$ cat src/rtl/sequencer.sv
// Command sequencer between a from-PC and a to-PC FIFO: executes register
// access, echo, wait and count commands and streams responses with valid/ready.
`timescale 1ns/1ps

module sequencer #(
    parameter int NREGS = 16
) (
    input  logic        clock,
    input  logic        reset,
    input  logic [63:0] fpc_data,
    input  logic        fpc_valid,
    output logic        fpc_read,
    input  logic        tpc_ready,
    output logic        tpc_write,
    output logic [63:0] tpc_data
);

    localparam int            IW      = $clog2(NREGS);
    localparam logic [IW-1:0] ERR_IDX = IW'(NREGS - 1);

    localparam logic [3:0] OP_NOP   = 4'h0;
    localparam logic [3:0] OP_WRITE = 4'h1;
    localparam logic [3:0] OP_READ  = 4'h2;
    localparam logic [3:0] OP_WAIT  = 4'h3;
    localparam logic [3:0] OP_ECHO  = 4'h4;
    localparam logic [3:0] OP_COUNT = 4'h5;

    typedef enum logic [1:0] {IDLE, WAIT, EMIT, COUNT} state_t;

    state_t state, state_next, exec_state;

    logic [3:0]    op;
    logic [27:0]   addr;
    logic [31:0]   data;
    logic [IW-1:0] idx;

    logic [31:0] regs [NREGS];
    logic [31:0] err_cnt;
    logic [31:0] wait_cnt;
    logic [31:0] rd_data;
    logic [15:0] cnt_i;
    logic [15:0] cnt_n;
    logic        count_last;

    assign op   = fpc_data[63:60];
    assign addr = fpc_data[59:32];
    assign data = fpc_data[31:0];
    assign idx  = fpc_data[32 +: IW];

    // The top register index is an alias for the error counter.
    assign rd_data    = (idx == ERR_IDX) ? err_cnt : regs[idx];
    assign count_last = (cnt_i == cnt_n - 16'd1);

    // A new command is accepted only while the output slot is free or draining this edge.
    always_comb begin
        fpc_read = 1'b0;
        if (reset && fpc_valid && (state == IDLE || state == EMIT))
            fpc_read = !tpc_write || tpc_ready;
    end

    // NOTE: every output of a combinational block gets a default first so no latch is inferred.
    always_comb begin
        exec_state = IDLE;
        case (op)
            OP_NOP, OP_WRITE: exec_state = IDLE;
            OP_READ, OP_ECHO: exec_state = EMIT;
            OP_WAIT:          exec_state = (data != 32'd0) ? WAIT : IDLE;
            OP_COUNT:         exec_state = (data[15:0] != 16'd0) ? COUNT : IDLE;
            default:          exec_state = IDLE;
        endcase
    end

    always_comb begin
        state_next = state;
        case (state)
            IDLE:  if (fpc_read) state_next = exec_state;
            EMIT: begin
                if (fpc_read)       state_next = exec_state;
                else if (tpc_ready) state_next = IDLE;
            end
            WAIT:  if (wait_cnt == 32'd1) state_next = IDLE;
            COUNT: if (tpc_ready && count_last) state_next = IDLE;
            default: state_next = IDLE;
        endcase
    end

    // NOTE: sequential state uses non-blocking assignments so all registers update together at the edge.
    always_ff @(posedge clock or negedge reset) begin
        if (!reset) state <= IDLE;
        else        state <= state_next;
    end

    // NOTE: the register file is reset explicitly because its cleared contents are architecturally visible.
    always_ff @(posedge clock or negedge reset) begin
        if (!reset) begin
            tpc_write <= 1'b0;
            tpc_data  <= '0;
            err_cnt   <= '0;
            wait_cnt  <= '0;
            cnt_i     <= '0;
            cnt_n     <= '0;
            for (int i = 0; i < NREGS; i++) regs[i] <= '0;
        end else begin
            case (state)
                EMIT: if (tpc_ready) tpc_write <= 1'b0;
                WAIT: wait_cnt <= wait_cnt - 32'd1;
                COUNT: begin
                    if (tpc_ready) begin
                        if (count_last) begin
                            tpc_write <= 1'b0;
                        end else begin
                            cnt_i          <= cnt_i + 16'd1;
                            tpc_data[15:0] <= cnt_i + 16'd1;
                        end
                    end
                end
                default: ;
            endcase

            // A popped command overrides the EMIT drain above when both happen on one edge.
            if (fpc_read) begin
                case (op)
                    OP_NOP: ;
                    OP_WRITE: begin
                        if (idx == ERR_IDX) err_cnt   <= '0;
                        else                regs[idx] <= data;
                    end
                    OP_READ: begin
                        tpc_write <= 1'b1;
                        tpc_data  <= {OP_READ, addr, rd_data};
                    end
                    OP_ECHO: begin
                        tpc_write <= 1'b1;
                        tpc_data  <= fpc_data;
                    end
                    OP_WAIT: wait_cnt <= data;
                    OP_COUNT: begin
                        if (data[15:0] != 16'd0) begin
                            tpc_write <= 1'b1;
                            tpc_data  <= {addr, OP_COUNT, 16'h0, 16'h0};
                            cnt_i     <= '0;
                            cnt_n     <= data[15:0];
                        end
                    end
                    default: if (err_cnt != '1) err_cnt <= err_cnt + 32'd1;
                endcase
            end
        end
    end

endmodule

$ cat config.mk
export PLATFORM = asap7
export DESIGN_NAME = sequencer
export DESIGN_NICKNAME = d
export VERILOG_FILES = /design/src/rtl/sequencer.sv
export SDC_FILE = /design/constraint.sdc
export NUM_CORES = 1
export LEC_CHECK = 0
export BUFFER_PORTS_ARGS = -buffer_cell BUFx2_ASAP7_75t_R
export CORE_MARGIN = 1
export CORE_UTILIZATION = 63
export CORNER = BC
export DETAILED_ROUTE_END_ITERATION = 8
export PLACE_DENSITY = 0.83
export SYNTH_ARGS = -nofsm -noshare
export SYNTH_HDL_FRONTEND = slang
export SYNTH_SLANG_ARGS = --single-unit
export TNS_END_PERCENT = 5
$ cat constraint.sdc
# times in ps, capacitances in fF
create_clock -name clock -period 410 [get_ports clock]
set_input_delay 41 -clock clock [delete_from_list [all_inputs] [get_ports clock]]
set_output_delay 41 -clock clock [all_outputs]
set_load 2 [all_outputs]
$ cat asap7_excerpts/config.mk
# Some lines of asap7/config.mk
# A value set with ?= is a default, which the design's own settings replace.
export DONT_USE_CELLS          = *x1p*_ASAP7* *xp*_ASAP7*
export DONT_USE_CELLS          += SDF* ICG*
export PLACE_DENSITY ?= 0.60
export MIN_ROUTING_LAYER       ?= M2
export MIN_CLK_ROUTING_LAYER   ?= M4
export MAX_ROUTING_LAYER       ?= M7
$ cat asap7_excerpts/tech.lef
# Some lines of asap7/lef/asap7_tech_1x_201209.lef
LAYER M2
  TYPE ROUTING ;
  DIRECTION HORIZONTAL ;
  WIDTH 0.018 ;
  PITCH 0.045 0.036 ;
END M2
LAYER M3
  TYPE ROUTING ;
  DIRECTION VERTICAL ;
  PITCH 0.036 ;
  WIDTH 0.018 ;
END M3
LAYER M4
  TYPE ROUTING ;
  DIRECTION HORIZONTAL ;
  PITCH 0.048 ;
  WIDTH 0.024 ;
END M4
LAYER M5
  TYPE ROUTING ;
  DIRECTION VERTICAL ;
  PITCH 0.048 ;
  WIDTH 0.024 ;
END M5
LAYER M6
  TYPE ROUTING ;
  DIRECTION HORIZONTAL ;
  PITCH 0.064 ;
  WIDTH 0.032 ;
END M6
LAYER M7
  TYPE ROUTING ;
  DIRECTION VERTICAL ;
  PITCH 0.064 ;
  WIDTH 0.032 ;
  TYPE ROUTING ;
  DIRECTION VERTICAL ;
END M7
# Some lines of asap7/lef/asap7sc7p5t_28_R_1x_220121a.lef
SITE asap7sc7p5t
  CLASS CORE ;
  SIZE 0.054 BY 0.270 ;
END asap7sc7p5t
$ cat asap7_excerpts/setRC.tcl
# Some lines of asap7/setRC.tcl
# Resistance in kohm and capacitance in fF, per um of wire. Final timing uses extracted values instead.
set_layer_rc -layer M2 -resistance 4.62311E-02 -capacitance 1.84542E-01
set_layer_rc -layer M3 -resistance 3.63251E-02 -capacitance 1.53955E-01
set_layer_rc -layer M4 -resistance 2.03083E-02 -capacitance 1.89434E-01
set_layer_rc -layer M5 -resistance 1.93005E-02 -capacitance 1.71593E-01
set_layer_rc -layer M6 -resistance 1.18619E-02 -capacitance 1.76146E-01
set_layer_rc -layer M7 -resistance 1.25311E-02 -capacitance 1.47030E-01
set_wire_rc -signal -resistance 3.23151E-02 -capacitance 1.73323E-01
set_wire_rc -clock -resistance 5.13971E-02 -capacitance 1.44549E-01
$ cat asap7_excerpts/cells.lib
/* An excerpt, not the whole library; the values are those that the flow read. It holds, for a
   selection of cell families, the type with the most instances after synthesis (run 1). It also
   covers part of the worst setup path after synthesis (run 1). Delay tables are given for some arcs
   of that path, cut to the rows and columns near its slews and loads. Of an arc's conditions, only
   those that set its delay on the path are kept. Further tables are examples, with their first few
   index points only. Units and nominal conditions, the same in each file, are given once.
   Everything else is left out. */
/* asap7/lib/NLDM/asap7sc7p5t_AO_RVT_FF_nldm_211120.lib.gz */
library (asap7sc7p5t_AO_RVT_FF_nldm_211120) {
  delay_model : table_lookup;
  capacitive_load_unit (1,ff);
  leakage_power_unit : "1pW";
  time_unit : "1ps";
  voltage_unit : "1V";
  nom_temperature : 0;
  nom_voltage : 0.77;
  operating_conditions (PVT_0P77V_0C) {
    process : 1;
    temperature : 0;
    voltage : 0.77;
  }
  lu_table_template (delay_template_7x7_x1) {
    variable_1 : input_net_transition;
    variable_2 : total_output_net_capacitance;
  }
  cell (AO221x1_ASAP7_75t_R) {
    area : 0.1458;
    pin (Y) {
      direction : output;
      function : "(A1 * A2) + (B1 * B2) + (C)";
      timing () {
        related_pin : "A1";
        timing_sense : positive_unate;
        timing_type : combinational;
        when : "(A2 * !B1 * !B2 * !C)";
        cell_rise (delay_template_7x7_x1) {
          index_1 ("10, 20, 40");
          index_2 ("0.72, 1.44, 2.88");
          values ( \
            "21.2331, 23.7897, 28.1903", \
            "24.2668, 26.8135, 31.1992", \
            "29.4002, 31.9914, 36.3843" \
          );
        }
      }
    }
    pin (A1) {
      direction : input;
      capacitance : 0.524398;
    }
    pin (A2) {
      direction : input;
      capacitance : 0.490212;
    }
    pin (B1) {
      direction : input;
      capacitance : 0.570435;
    }
    pin (B2) {
      direction : input;
      capacitance : 0.537586;
    }
    pin (C) {
      direction : input;
      capacitance : 0.534412;
    }
  }
}
/* asap7/lib/NLDM/asap7sc7p5t_INVBUF_RVT_FF_nldm_220122.lib.gz */
library (asap7sc7p5t_INVBUF_RVT_FF_nldm_211120) {
  lu_table_template (delay_template_7x7_x1) {
    variable_1 : input_net_transition;
    variable_2 : total_output_net_capacitance;
  }
  cell (BUFx3_ASAP7_75t_R) {
    area : 0.08748;
    pin (Y) {
      direction : output;
      function : "A";
      timing () {
        related_pin : "A";
        timing_sense : positive_unate;
        timing_type : combinational;
        cell_rise (delay_template_7x7_x1) {
          index_1 ("10, 20, 40");
          index_2 ("2.88, 5.76");
          values ( \
            "14.7776, 17.6644", \
            "17.495, 20.3944", \
            "21.1285, 24.0605" \
          );
        }
      }
    }
    pin (A) {
      direction : input;
      capacitance : 0.693513;
    }
  }
}
/* asap7/lib/NLDM/asap7sc7p5t_OA_RVT_FF_nldm_211120.lib.gz */
library (asap7sc7p5t_OA_RVT_FF_nldm_211120) {
  cell (OA21x2_ASAP7_75t_R) {
    area : 0.10206;
    leakage_power () {
      value : 118.393;
    }
    pin (Y) {
      direction : output;
      function : "(A1 * B) + (A2 * B)";
    }
    pin (A1) {
      direction : input;
      capacitance : 0.618357;
    }
    pin (A2) {
      direction : input;
      capacitance : 0.64849;
    }
    pin (B) {
      direction : input;
      capacitance : 0.636321;
    }
  }
}
/* asap7/lib/NLDM/asap7sc7p5t_SIMPLE_RVT_FF_nldm_211120.lib.gz */
library (asap7sc7p5t_SIMPLE_RVT_FF_nldm_250407) {
  lu_table_template (delay_template_7x7) {
    variable_1 : input_net_transition;
    variable_2 : total_output_net_capacitance;
  }
  power_lut_template (power_template_7x7) {
    variable_1 : input_transition_time;
    variable_2 : total_output_net_capacitance;
  }
  cell (AND4x1_ASAP7_75t_R) {
    area : 0.10206;
    pin (Y) {
      direction : output;
      function : "(A * B * C * D)";
      timing () {
        related_pin : "A";
        timing_sense : positive_unate;
        timing_type : combinational;
        cell_rise (delay_template_7x7) {
          index_1 ("20, 40, 80");
          index_2 ("1.44, 2.88, 5.76");
          values ( \
            "25.654, 30.4707, 38.8797", \
            "29.4923, 34.4487, 42.9974", \
            "34.9977, 39.8546, 48.3928" \
          );
        }
      }
    }
    pin (A) {
      direction : input;
      capacitance : 0.65759;
    }
    pin (B) {
      direction : input;
      capacitance : 0.613859;
    }
    pin (C) {
      direction : input;
      capacitance : 0.612111;
    }
    pin (D) {
      direction : input;
      capacitance : 0.630056;
    }
  }
  cell (NAND2x1_ASAP7_75t_R) {
    area : 0.08748;
    cell_leakage_power : 73.0228;
    leakage_power () {
      value : 73.0228;
    }
    pin (Y) {
      direction : output;
      function : "(!A) + (!B)";
      timing () {
        related_pin : "B";
        timing_sense : negative_unate;
        timing_type : combinational;
        cell_rise (delay_template_7x7) {
          index_1 ("5, 10, 20");
          index_2 ("1.44, 2.88, 5.76");
          values ( \
            "8.31209, 12.2772, 19.9626", \
            "9.91639, 13.8902, 21.6295", \
            "12.84, 17.2648, 25.0184" \
          );
        }
      }
      internal_power () {
        related_pin : "B";
        rise_power (power_template_7x7) {
          index_1 ("5, 10");
          index_2 ("0.72, 1.44");
          values ( \
            "0.258992, 0.283162", \
            "0.236216, 0.257186" \
          );
        }
      }
    }
    pin (A) {
      direction : input;
      capacitance : 1.07898;
    }
    pin (B) {
      direction : input;
      capacitance : 1.08055;
    }
  }
}
/* asap7/lib/NLDM/asap7sc7p5t_SEQ_RVT_FF_nldm_220123.lib */
library (asap7sc7p5t_SEQ_RVT_FF_nldm_220123) {
  lu_table_template (delay_template_7x7) {
    variable_1 : input_net_transition;
    variable_2 : total_output_net_capacitance;
  }
  power_lut_template (passive_power_template_7x1) {
    variable_1 : input_transition_time;
  }
  cell (DFFASRHQNx1_ASAP7_75t_R) {
    area : 0.37908;
    leakage_power () {
      value : 190.671;
    }
    pin (QN) {
      direction : output;
      function : "IQN";
      timing () {
        related_pin : "CLK";
        timing_sense : non_unate;
        timing_type : rising_edge;
        cell_rise (delay_template_7x7) {
          index_1 ("5, 10");
          index_2 ("2.88, 5.76");
          values ( \
            "46.3054, 55.9834", \
            "47.8334, 57.5094" \
          );
        }
      }
    }
    pin (CLK) {
      direction : input;
      capacitance : 0.503152;
      internal_power () {
        when : "(!D * !RESETN * !SETN * !QN)";
        rise_power (passive_power_template_7x1) {
          index_1 ("5, 10, 20");
          values ( \
            "0.3345, 0.32966, 0.324972" \
          );
        }
      }
    }
    pin (D) {
      direction : input;
      capacitance : 0.623429;
    }
    pin (RESETN) {
      direction : input;
      capacitance : 0.802909;
    }
    pin (SETN) {
      direction : input;
      capacitance : 1.16446;
    }
    ff (IQN,IQNN) {
      clear : "!SETN";
      clocked_on : "CLK";
      next_state : "!D";
      preset : "!RESETN";
    }
  }
}
Word-level counts from Yosys, hierarchy flattened
Cells that the tools add are included.
Cells by class
  $add $sub $neg: 4
  $lt $le $gt $ge: 2
  equal/unequal tests: 18
  muxes and demuxes: 42
  bitwise operators: 3
  reductions and logical operators: 20
Operator list (number)
  bitwise mux 512 bit: 1
  2-to-1 mux 32 bit: 9
  one-hot mux 64 bit (3 select lines): 1
  2-to-1 mux 16 bit: 10
  binary-select mux 32 bit (select 4 bit): 1
  demux 32 bit (select 4 bit): 1
  2-to-1 mux 64 bit: 1
  one-hot mux 32 bit (2 select lines): 1
  adder 32 x 1 -> 32 bit, second input constant: 1
  equality test 32 x 1 -> 1 bit, second input constant: 1
  != test 32 bit, second input constant: 1
  nonzero test 32 bit: 1
  subtractor 32 x 1 -> 32 bit, second input constant: 1
  adder 16 x 1 -> 16 bit, second input constant: 1
  equality test 16 bit: 1
  nonzero test 16 bit: 1
  subtractor 16 x 1 -> 16 bit, second input constant: 1
  2-to-1 mux 2 bit: 6
  != test 2 bit, second input constant: 5
  AND reduction 3 bit: 3
  equality test 4 x 2 -> 1 bit, second input constant: 2
  equality test 4 x 3 -> 1 bit, second input constant: 2
  one-hot mux 2 bit (4 select lines): 1
  AND reduction 4 bit: 2
  21 further kinds: 34
Storage, ports and cells
  register bits: 675
  input port bits: 68
  word-level logic and storage cells: 113

Depth between registers and ports, before layout
Gate-level depths: netlist (run 1).
  depth in word-level cells: 8
  depth in mapped cells: 10

Worst setup path before layout (run 1)
No wires, ideal clock.
  path kind: reg2reg
  from: reg cnt_n[1]
  to: reg tpc_data[11]
  data arrival time: 292.9 ps
  slack: 102.2 ps
  stages on the path, launching flop included: 11
  buffers on the path: 3
  period minus slack after synthesis: 307.8 ps
  cell sequence: DFFASRHQNx1 AND4x1 BUFx4f AND5x1 XNOR2x2 AO211x2 OR5x1 BUFx3 NAND2x1 BUFx3 AO221x1
Between the ends
  longest elaborated chain between the ends: 8
RTL lines
  start: declaration: line 42  | logic [15:0] cnt_n;
  start signal: assignment: line 142  | cnt_n <= data[15:0];
  subtractor 16 x 1 -> 16 bit *: line 52  | assign count_last = (cnt_i == cnt_n - 16'd1);
  equality test 16 bit *: line 52
  2-to-1 mux 16 bit *: line 109  | if (count_last) begin
  2-to-1 mux 16 bit *: line 108  | if (tpc_ready) begin
  2-to-1 mux 16 bit *: line 104  | case (state)
  2-to-1 mux 64 bit: line 138  | if (data[15:0] != 16'd0) begin
  one-hot mux 64 bit (3 select lines): line 122  | case (op)
  2-to-1 mux 16 bit *: line 121  | if (fpc_read) begin
  end signal: assignment: line 113  | tpc_data[15:0] <= cnt_i + 16'd1;
  end signal: assignment: line 130  | tpc_data <= {OP_READ, addr, rd_data};
  end signal: assignment: line 140  | tpc_data <= {addr, OP_COUNT, 16'h0, 16'h0};
  end: declaration: line 15  | output logic [63:0] tpc_data
Every way passes the cells marked *; elsewhere a longest branch is shown, timed or not. The select of a mux whose other input is x is not followed.
A chain may end at the register's enable or synchronous reset.

Worst setup path after layout (run 1)
  from: reg cnt_n[1]
  to: reg state[1]
Between the ends
  longest elaborated chain between the ends: 5
RTL lines
  subtractor 16 x 1 -> 16 bit: line 52
  equality test 16 bit: line 52
  logical AND 1 bit: line 82  | COUNT: if (tpc_ready && count_last) state_next = IDLE;
  != test 2 bit (no line)
  AND reduction 4 bit (no line)
  end signal: assignment: line 90  | else state <= state_next;
  end: declaration: line 30  | state_t state, state_next, exec_state;
No other way between the ends.

Use of the excerpt's cells after synthesis (run 1)
Instances and area
  DFFASRHQNx1: number 643, area of all instances 243.748 µm²
  NAND2x1: number 640, area of all instances 55.987 µm²
  OA21x2: number 497, area of all instances 50.724 µm²
  AO221x1: number 51, area of all instances 7.436 µm²
  AND4x1: number 24, area of all instances 2.449 µm²
  BUFx3: number 5, area of all instances 0.437 µm²
  types not in the excerpt (35): number 1818, area of all instances 157.814 µm²
  total: number 3678, area of all instances 518.596 µm²

Slew, load and delay along the worst setup path after synthesis (run 1)
No wires, ideal clock.
Launch
  path kind: reg2reg
  launch clock arrival: 0.0 ps
Arcs
  DFFASRHQNx1: arc CLK -> QN, edges rise -> rise, slew at the input 0.0 ps, load capacitance 4.96 fF, cell delay 51.8 ps
  AND4x1: arc A -> Y, edges rise -> rise, slew at the input 39.3 ps, load capacitance 3.33 fF, cell delay 35.6 ps
  BUFx4f: arc A -> Y, edges rise -> rise, slew at the input 26.1 ps, load capacitance 8.80 fF, cell delay 22.1 ps
  AND5x1: arc D -> Y, edges rise -> rise, slew at the input 16.7 ps, load capacitance 1.01 fF, cell delay 31.4 ps
  XNOR2x2: arc B -> Y, edges rise -> fall, slew at the input 14.5 ps, load capacitance 2.00 fF, cell delay 27.6 ps
  AO211x2: arc C -> Y, edges fall -> fall, slew at the input 10.0 ps, load capacitance 0.52 fF, cell delay 15.8 ps
  OR5x1: arc B -> Y, edges fall -> fall, slew at the input 5.6 ps, load capacitance 0.69 fF, cell delay 27.6 ps
  BUFx3: arc A -> Y, edges fall -> fall, slew at the input 11.2 ps, load capacitance 4.10 fF, cell delay 16.9 ps
  NAND2x1: arc B -> Y, edges fall -> rise, slew at the input 10.2 ps, load capacitance 4.83 fF, cell delay 19.2 ps
  BUFx3: arc A -> Y, edges rise -> rise, slew at the input 34.3 ps, load capacitance 5.33 fF, cell delay 22.6 ps
  AO221x1: arc A1 -> Y, edges rise -> rise, slew at the input 14.5 ps, load capacitance 0.62 fF, cell delay 22.2 ps
End of the path
  data arrival time: 292.9 ps
  data required time: 395.1 ps
  slack: 102.2 ps

==> results of run 1 <==
==> cell families after synthesis <==
group           count (synthesis)  synth area share, %
simple gates                 1159                20.06
other cells                     1             0.008434
compound gates               1152                23.69
buf+inv                       674                7.712
flops                         643                47.00
xor+xnor                       49                1.521
==> registers in the layout (all words and copies together) (netlist names) <==
signal	cells
wait_cnt	32
regs	480
cnt_n	16
tpc_write	1
cnt_i	16
state	2
err_cnt	32
tpc_data	64
==> repair_timing <==
action,CTS,global route
gates resized for setup,0,0
hold endpoints to repair,43,0
hold buffers,37,0
==> final timing paths <==
kind	end	slack, ps	cells past startpoint
worst min-delay path	regs[209]	2	2
min in group asynchronous	regs[353]	2	3
worst max register to register	state[1]	52	8
worst min register to register	tpc_data[34]	40	1
max in group asynchronous	tpc_data[58]	249	4
worst max-delay path	state[1]	52	8
==> worst max-delay path: stages, from the launching register on <==
cell	delay [ps]
DFFASRHQNx1	57
AND4x1	61
AND4x1	43
XOR2x1	22
AOI211x1	15
OR5x1	51
BUFx3	38
OA211x2	35
OR3x1	21
==> cell usage after synthesis, types with 41 or more instances <==
master / n / area share, %
OA211x2: 221 / 5.0
AND2x2: 70 / 1.2
OR4x1: 53 / 1.0
NAND2x1: 640 / 11
AO32x1: 41 / 0.92
AO221x1: 51 / 1.4
DFFASRHQNx1: 643 / 47
AND3x1: 95 / 1.6
AO21x1: 262 / 4.4
INVx1: 331 / 2.8
BUFx2: 330 / 4.6
OR3x1: 94 / 1.6
OA21x2: 497 / 9.8
NOR2x1: 130 / 2.2
==> report_power, final <==
part	switching (mW)	leakage (nW)	internal [mW]	total [mW]
registers	0.269	80.4	2.40	2.67
logic	0.667	228	0.669	1.34
clock network	0.831	13.8	0.930	1.76
total	1.77	322	4.00	5.76
==> metrics by stage <==
stage,hold slack [ps],setup WS [ps],util [%],area (µm²),std cells
2_1_floorplan,24.10,102.2,-,546.7,4320
3_3_place_gp,38.41,63.08,67.62,548.7,4461
3_5_place_dp,38.67,58.45,67.62,548.7,4461
4_1_cts,0.01253,56.72,69.71,565.6,4558
5_1_grt,0.6877,43.77,69.71,565.6,4558
6_report,1.534,51.85,69.71,565.6,4558
==> final cells by class <==
type                            instances  share of cell area [%]
Tap cell                              263                   1.356
Multi-Input combinational cell       2360                   41.58
Clock buffer                           52                   2.400
Tie cell                              643                   4.973
Inverter                              331                   2.565
Clock inverter                          8                  0.1160
Sequential cell                       643                   43.10
Timing Repair Buffer                  258                   3.918
==> layer usage <==
layer	vias to the layer above	GRT usage [%]	share of wire (%)
M2	20774	37.45	29
M1	12940	-	-
M3	3638	31.89	49
M4	275	4.288	19
M5	6	2.417	2.6
M6	0	0	0.098
M7	-	0	0
==> run metrics, run 1 <==
outcome=completed; Syn. warnings=1; DR iter-0 viols=1428; period utilization=87.35%; final hold vios=0; setup TNS=0 ps; Tightest Pin Transition=298.2 ps; Detail Route Antenna Nets=0; Synth-to-Final Area Change=9.061%; largest net degree at the start of global routing=roughly 110; DR DRC count=0; synthesized area per cell=0.1410 µm²; clk slew on worst S/H paths=20 ps; fin nets=4339; Worst R2R Start=cnt_n[1]; min-delay src=fpc_data[17]; n_diodes=0; Gate Count Post-Synth=3678; WL final=12300 µm; Leakage Power=322.3 nW; footprint of the multi-input gates=between 200 and 250 µm²; Register Area=243.7 µm²; Slew Viols, Final=0; Final setup viols=0; number of buffers created by CTS=34; most frequent cells in the layout=DFFASRHQNx1 (643), TIEHIx1 (643), NAND2x1 (637), OA21x2 (497), INVx1 (329); Die X=30.69 µm; Placer Congestion=approximately 0.61; vias per cell=8.256; global-route wire length before repair=18440 µm; Sink Count=643; CTS tree=built; die area=941.9 µm²; starting density of the core=63.92%; clock latency on the worst-skew pair=76 ps; Final Critical Period=358.2 ps; largest fanout on the critical path=29; Overall Global Routing Usage=15.46%; share of layout cells above drive strength 1=approximately 28%; Routed WL per cell=2.698 µm; clock tree buffer depth=3; gr ovfl total=0; row count=105; Power, Total=5.763 mW; vias in the first global route=32613; M4 wire len=between 2000 and 2500 µm; most used flip-flop cell after synthesis=DFFASRHQNx1; Post-synth ARST share=100.0%; post-DP HPWL=slightly below 8000 µm; Worst setup EP type=flop; # H-tree levels=2; worst rel slew slack=6.816%; M3 wire length=roughly 6100 µm; M2 WL=between 3000 and 4000 µm; Post-Route Skew=about 12 ps; Die H=30.69 µm; DRT Pass-1 Iters=4; Arr. time, crit path=between 400 and 500 ps; maximum clock rate=2.792 GHz; Port Buffers=between 100 and 150; postcts setup bufs=0; WP data required=between 400 and 500 ps; flops & latches, synth=643; I/O pins=134; sequential area share after synthesis=47.00%; unrepaired setup endpoints after global routing=no; clock root buffer=BUFx8; Netlist Area Pre-Place=518.6 µm²; Min-Delay Path Class=primary input to flop; worst vdd ir=4.444 mV; critical path class=flop to flop; MaxCap Viol Count=0; core area=811.4 µm²; PwrDens=10190 nW/µm²; Cell variety after synth=41; Fill cells=4150; vias=37633; Worst Setup SP=cnt_n[1]; crit start category=flop
Power figures use the tool's default switching activity.
==> inputs of run 2 (changes only) <==
--- a/config.mk
+++ b/config.mk
@@ -13,2 +13,3 @@
 export PLACE_DENSITY = 0.83
+export SETUP_SLACK_MARGIN = 20.0
 export SYNTH_ARGS = -nofsm -noshare
==> constraint.sdc (replaced) <==
# times in ps, capacitances in fF
create_clock -name clock -period 410 [get_ports clock]
set_input_delay 82 -clock clock [delete_from_list [all_inputs] [get_ports clock]]
set_output_delay 82 -clock clock [all_outputs]
set_load 2 [all_outputs]
==> run 2 against run 1 <==
Net effect:
- routed wire length fell by 1.7%
- fmax decreased by 2.0%
- worst hold slack improved by 23 ps
- sequential power about the same
- clock skew shrank 3.2 ps
- worst setup slack lost 7.3 ps
==> run metrics, run 2 (synthesis gave the netlist of run 1 again) <==
DRT Pass-1 Iters=5; Seq pwr share=between 40% and 50%; fin area=564.6 µm²; Net Sw Frac=31.01%; Leakage Power=around 320 nW; Slew Viols, Final=0; die area=941.9 µm²; MaxCap Viol Count=0; clock tree buffer depth=3; PwrDens=10220 nW/µm²; Post-Route Skew=between 8 and 9 ps; Arr. time, crit path=approximately 420 ps; vias per cell=8.211; DR DRC count=0; Detail Route Antenna Nets=0; worst vdd ir=6.451 mV; M4 wire len=2187 µm; postcts setup bufs=0; count of cells resized by post-cts repair=0; global-route wire length before repair=between 15000 and 20000 µm; fin nets=4311; M2 WL=3643 µm; n_diodes=0; clock root buffer=BUFx8; critical path class=flop to flop; Internal Power=about 4 mW; outcome=completed; I/O pins=134; Placer Congestion=0.6198; Sink Count=643; row count=between 100 and 150; Core Util, Final=between 60% and 70%; maximum clock rate=2.737 GHz; Port Buffers=133; post-DP HPWL=around 8000 µm; period utilization=89.12%; gr ovfl total=0; DR iter-0 viols=1285; largest fanout on the critical path=18; Synth-to-Final Area Change=8.862%; Worst setup EP type=flop; Reg with most FFs=regs; core area=811.4 µm²; Tightest Pin Transition=approximately 300 ps; placed inst area=~550 µm²; most frequent cells in the layout=DFFASRHQNx1 (643), TIEHIx1 (643), NAND2x1 (637), OA21x2 (497), INVx1 (329); starting density of the core=63.92%; clk slew on worst S/H paths=15 ps; power share of the clock group=30.7%; clock latency on the worst-skew pair=74 ps; Routed WL per cell=2.669 µm; WP data required=467 ps; share of layout cells above drive strength 1=between 20 and 30%; CTS hold repair buffers=0; Sw Pwr=approximately 1.8 mW; CTS tree=built; reg2reg setup slack=45 ps; crit start category=flop; vias=37205; unrepaired setup endpoints after global routing=no; Final setup viols=0; number of buffers created by CTS=34; largest net degree at the start of global routing=approximately 130; # H-tree levels=2; top flop regs=regs: 480 flops, tpc_data: 64 flops; Power, Total=around 5.8 mW; Die H=30.69 µm; final hold vios=0; worst rel slew slack=4.794%; Die X=30.69 µm; Comb power frac=23.0%; Min-Delay Path Class=primary input to flop; Final Critical Period=365.4 ps; M3 wire length=5924 µm; Overall Global Routing Usage=15.24%; max reg flops=480; vias in the first global route=31900; setup TNS=0 ps; WL final=around 12000 µm
[run 2: cell types whose count changed in the layout (fill, tap and decap cells not counted), sizes merged]
| cell | delta |
|---|---|
| BUF | -31 |
| CKINVDC | +2 |
| INV | +2 |
[run 2: critical path, stage by stage, from the launching register on]
cell and delay, ps:
DFFASRHQNx1 58, AND4x1 62, AND4x1 43, XOR2x1 22, AOI211x1 14, OR5x1 56
NAND2x1 54, AO221x1 38
[run 2: cell type report]
class	count	area, µm²
fill	4103	246.8
tie	643	28.12
timing repair buffer	230	20.66
inverter	331	14.51
sequential	643	243.7
multi-input combinational	2360	235.1
tap	263	7.669
clock inverter	12	1.487
clock buffer	49	13.21
[run 2: final timing paths]
path                               from            to  cells past startpoint
setup / recovery               cnt_n[1]   tpc_data[9]                      7
hold / removal             fpc_data[59]  tpc_data[63]                      2
setup reg to reg               cnt_n[1]   tpc_data[9]                      7
hold reg to reg            tpc_data[34]  tpc_data[34]                      1
max in group asynchronous         reset     regs[338]                      4
min in group asynchronous         reset     regs[131]                      2
[run 2: per-layer routing]
layer  global-route usage [%]  share of wire [%]
M7                          0                  0
M5                      2.498                2.6
M2                      37.52                 30
M4                      4.136                 18
M6                          0               0.19
M3                      30.93                 49
[run 2: power by group through the flow]
stage          clock [mW]  sequential, mW  combinational, mW
5_1_grt              1.83            2.69               1.38
4_1_cts              1.77            2.67               1.32
2_1_floorplan           0            2.64               1.12
3_5_place_dp            0            2.72               1.31
6_report             1.77            2.67               1.33
3_3_place_gp            0            2.71               1.30
[run 2: through the flow]
stage                     std cells  hold WS (ps)  setup WS (ps)
final                          4531         24.36          44.59
after detailed placement       4470         38.99          52.32
after global placement         4470         38.41          58.88
after floorplan                4320         37.25          102.2
after CTS                      4531         20.38          51.13
after global routing           4531         20.93          35.82
==> inputs of run 3 (changes only) <==
==> constraint.sdc (replaced) <==
# times in ps, capacitances in fF
create_clock -name clock -period 410 [get_ports clock]
set_input_delay 20.5 -clock clock [delete_from_list [all_inputs] [get_ports clock]]
set_output_delay 20.5 -clock clock [all_outputs]
set_load 2 [all_outputs]
==> run 3 against run 2 <==
Net effect:
- power up 0.42%
- final cell count rose by 3.6%
- clock-buffer cell count up 2
- final area increased by 1.8%
- global-route usage rose by 0.80 points
- sequential cell count stayed put
- non-clock buffer count is 159 higher
- combinational power rose by 4%
- critical path depth grew 1
- critical path type unchanged
- largest cell class unchanged
==> run metrics, run 3 (synthesis gave the netlist of run 1 again) <==
CTS hold repair buffers=between 150 and 200; worst vdd ir=5.069 mV; M4 global-route usage=4.929%; most used routing layer=M2; clock root buffer=BUFx8; MaxCap Viol Count=0; Inst Count DP=about 4500; maximum clock rate=around 2.8 GHz; clock latency on the worst-skew pair=77 ps; min-delay src=fpc_data[14]; post-DP HPWL=7837 µm; Final Critical Period=357.4 ps; Worst R2R Start=err_cnt[0]; Leakage Power=328.3 nW; largest net degree at the start of global routing=115; DRT Pass-1 Iters=7; Post-Route Skew=8.417 ps; vias=38477; Port Buffers=133; Detail Route Antenna Nets=0; unrepaired setup endpoints after global routing=no; Synth-to-Final Area Change=10.87%; Power, Total=5.796 mW; Overall Global Routing Usage=16.03%; row count=105; Layout Cells excl Fill=about 4700; DR iter-0 viols=1183; vias per cell=8.201; crit start category=flop; period utilization=87.16%; critical path class=flop to flop; Die X=30.69 µm; worst rel slew slack=approximately 1.2%; Tightest Pin Transition=about 320 ps; core area=811.4 µm²; WL final=12720 µm; Routed WL per cell=2.711 µm; Worst Setup SP=err_cnt[0]; largest fanout on the critical path=13; n_diodes=0; CTS tree=built; outcome=completed; starting density of the core=63.92%; PwrDens=10080 nW/µm²; postcts setup bufs=0; most frequent cells in the layout=DFFASRHQNx1 (643), TIEHIx1 (643), NAND2x1 (637), OA21x2 (497), INVx1 (329); max reg flops=480; fin area=575.0 µm²; vias in the first global route=33254; Placer Congestion=just over 0.6; global-route wire length before repair=around 19000 µm; top flop regs=regs: 480 flops, tpc_data: 64 flops; DR DRC count=0; M2 usage=38.19%; gr ovfl total=0; Reg with most FFs=regs; die area=941.9 µm²; clk slew on worst S/H paths=15 ps; final hold vios=0; Sink Count=643; Min-Delay Path Class=primary input to flop; # H-tree levels=2; clock tree buffer depth=3; Fill cells=4013; Slew Viols, Final=0; Fin Hold WS=3.215 ps; count of cells resized by post-cts repair=0; Die H=30.69 µm; I/O pins=134; Final setup viols=0; share of layout cells above drive strength 1=30.10%; fin nets=around 4500; Arr. time, crit path=around 420 ps; placed inst area=547.9 µm²; Worst setup EP type=flop; setup TNS=0 ps; WP data required=roughly 480 ps; M3 GRT Util=about a third; number of buffers created by CTS=35
## run 3: cell count changes in the layout (fill, tap and decap cells not counted), sizes merged
cell,change
BUF,+161
CKINVDC,-1
INV,+1
## run 3: critical path, stage by stage (launching register included)
cell and delay [ps]:
DFFASRHQNx1 67, OR4x2 45, OR4x1 54, OR3x1 35
OR4x1 38, NAND2x1 41, BUFx3 36, OR4x1 20
NAND2x1 6
## run 3: final timing paths
check                               end  slack, ps  cells after the start
min in group asynchronous     regs[200]          6                      6
hold / removal             wait_cnt[14]          3                      4
hold reg to reg            tpc_data[32]         39                      1
max in group asynchronous     regs[211]        170                      8
setup reg to reg             err_cnt[2]         53                      8
setup / recovery             err_cnt[2]         53                      8
## run 3: per-layer routing
layer	part of all wire (%)	wire length [µm]	vias up
M3	49	6228	3868
M5	3.2	404	12
M2	29	3648	21018
M4	19	2425	371
M1	-	-	13208
M7	0	0	-
M6	0.086	11	0
## run 3: layout make-up
| type | count | area, µm² | share of cell area, % |
|---|---|---|---|
| inverters | 331 | 14.51 | 2.523 |
| repair buffers | 389 | 31.64 | 5.503 |
| clock buffers | 51 | 12.67 | 2.204 |
| clock inverters | 12 | 1.458 | 0.2536 |
| multi-input cells | 2360 | 235.1 | 40.90 |
| flip-flops and latches | 643 | 243.7 | 42.39 |
| well taps | 263 | 7.669 | 1.334 |
| tie cells | 643 | 28.12 | 4.892 |
## run 3: power breakdown
group	internal [mW]	leakage [nW]	switching (mW)
sequential	2.40	80.4	0.272
clock	0.882	13.4	0.858
combinational	0.696	234	0.685
total	3.98	328	1.82
## run 3: per-stage QoR
stage,setup slack [ps],util (%)
2_1_floorplan,102.2,-
6_report,52.63,70.86
5_1_grt,47.24,70.86
3_5_place_dp,66.09,67.53
3_3_place_gp,69.15,67.53
4_1_cts,59.03,70.85
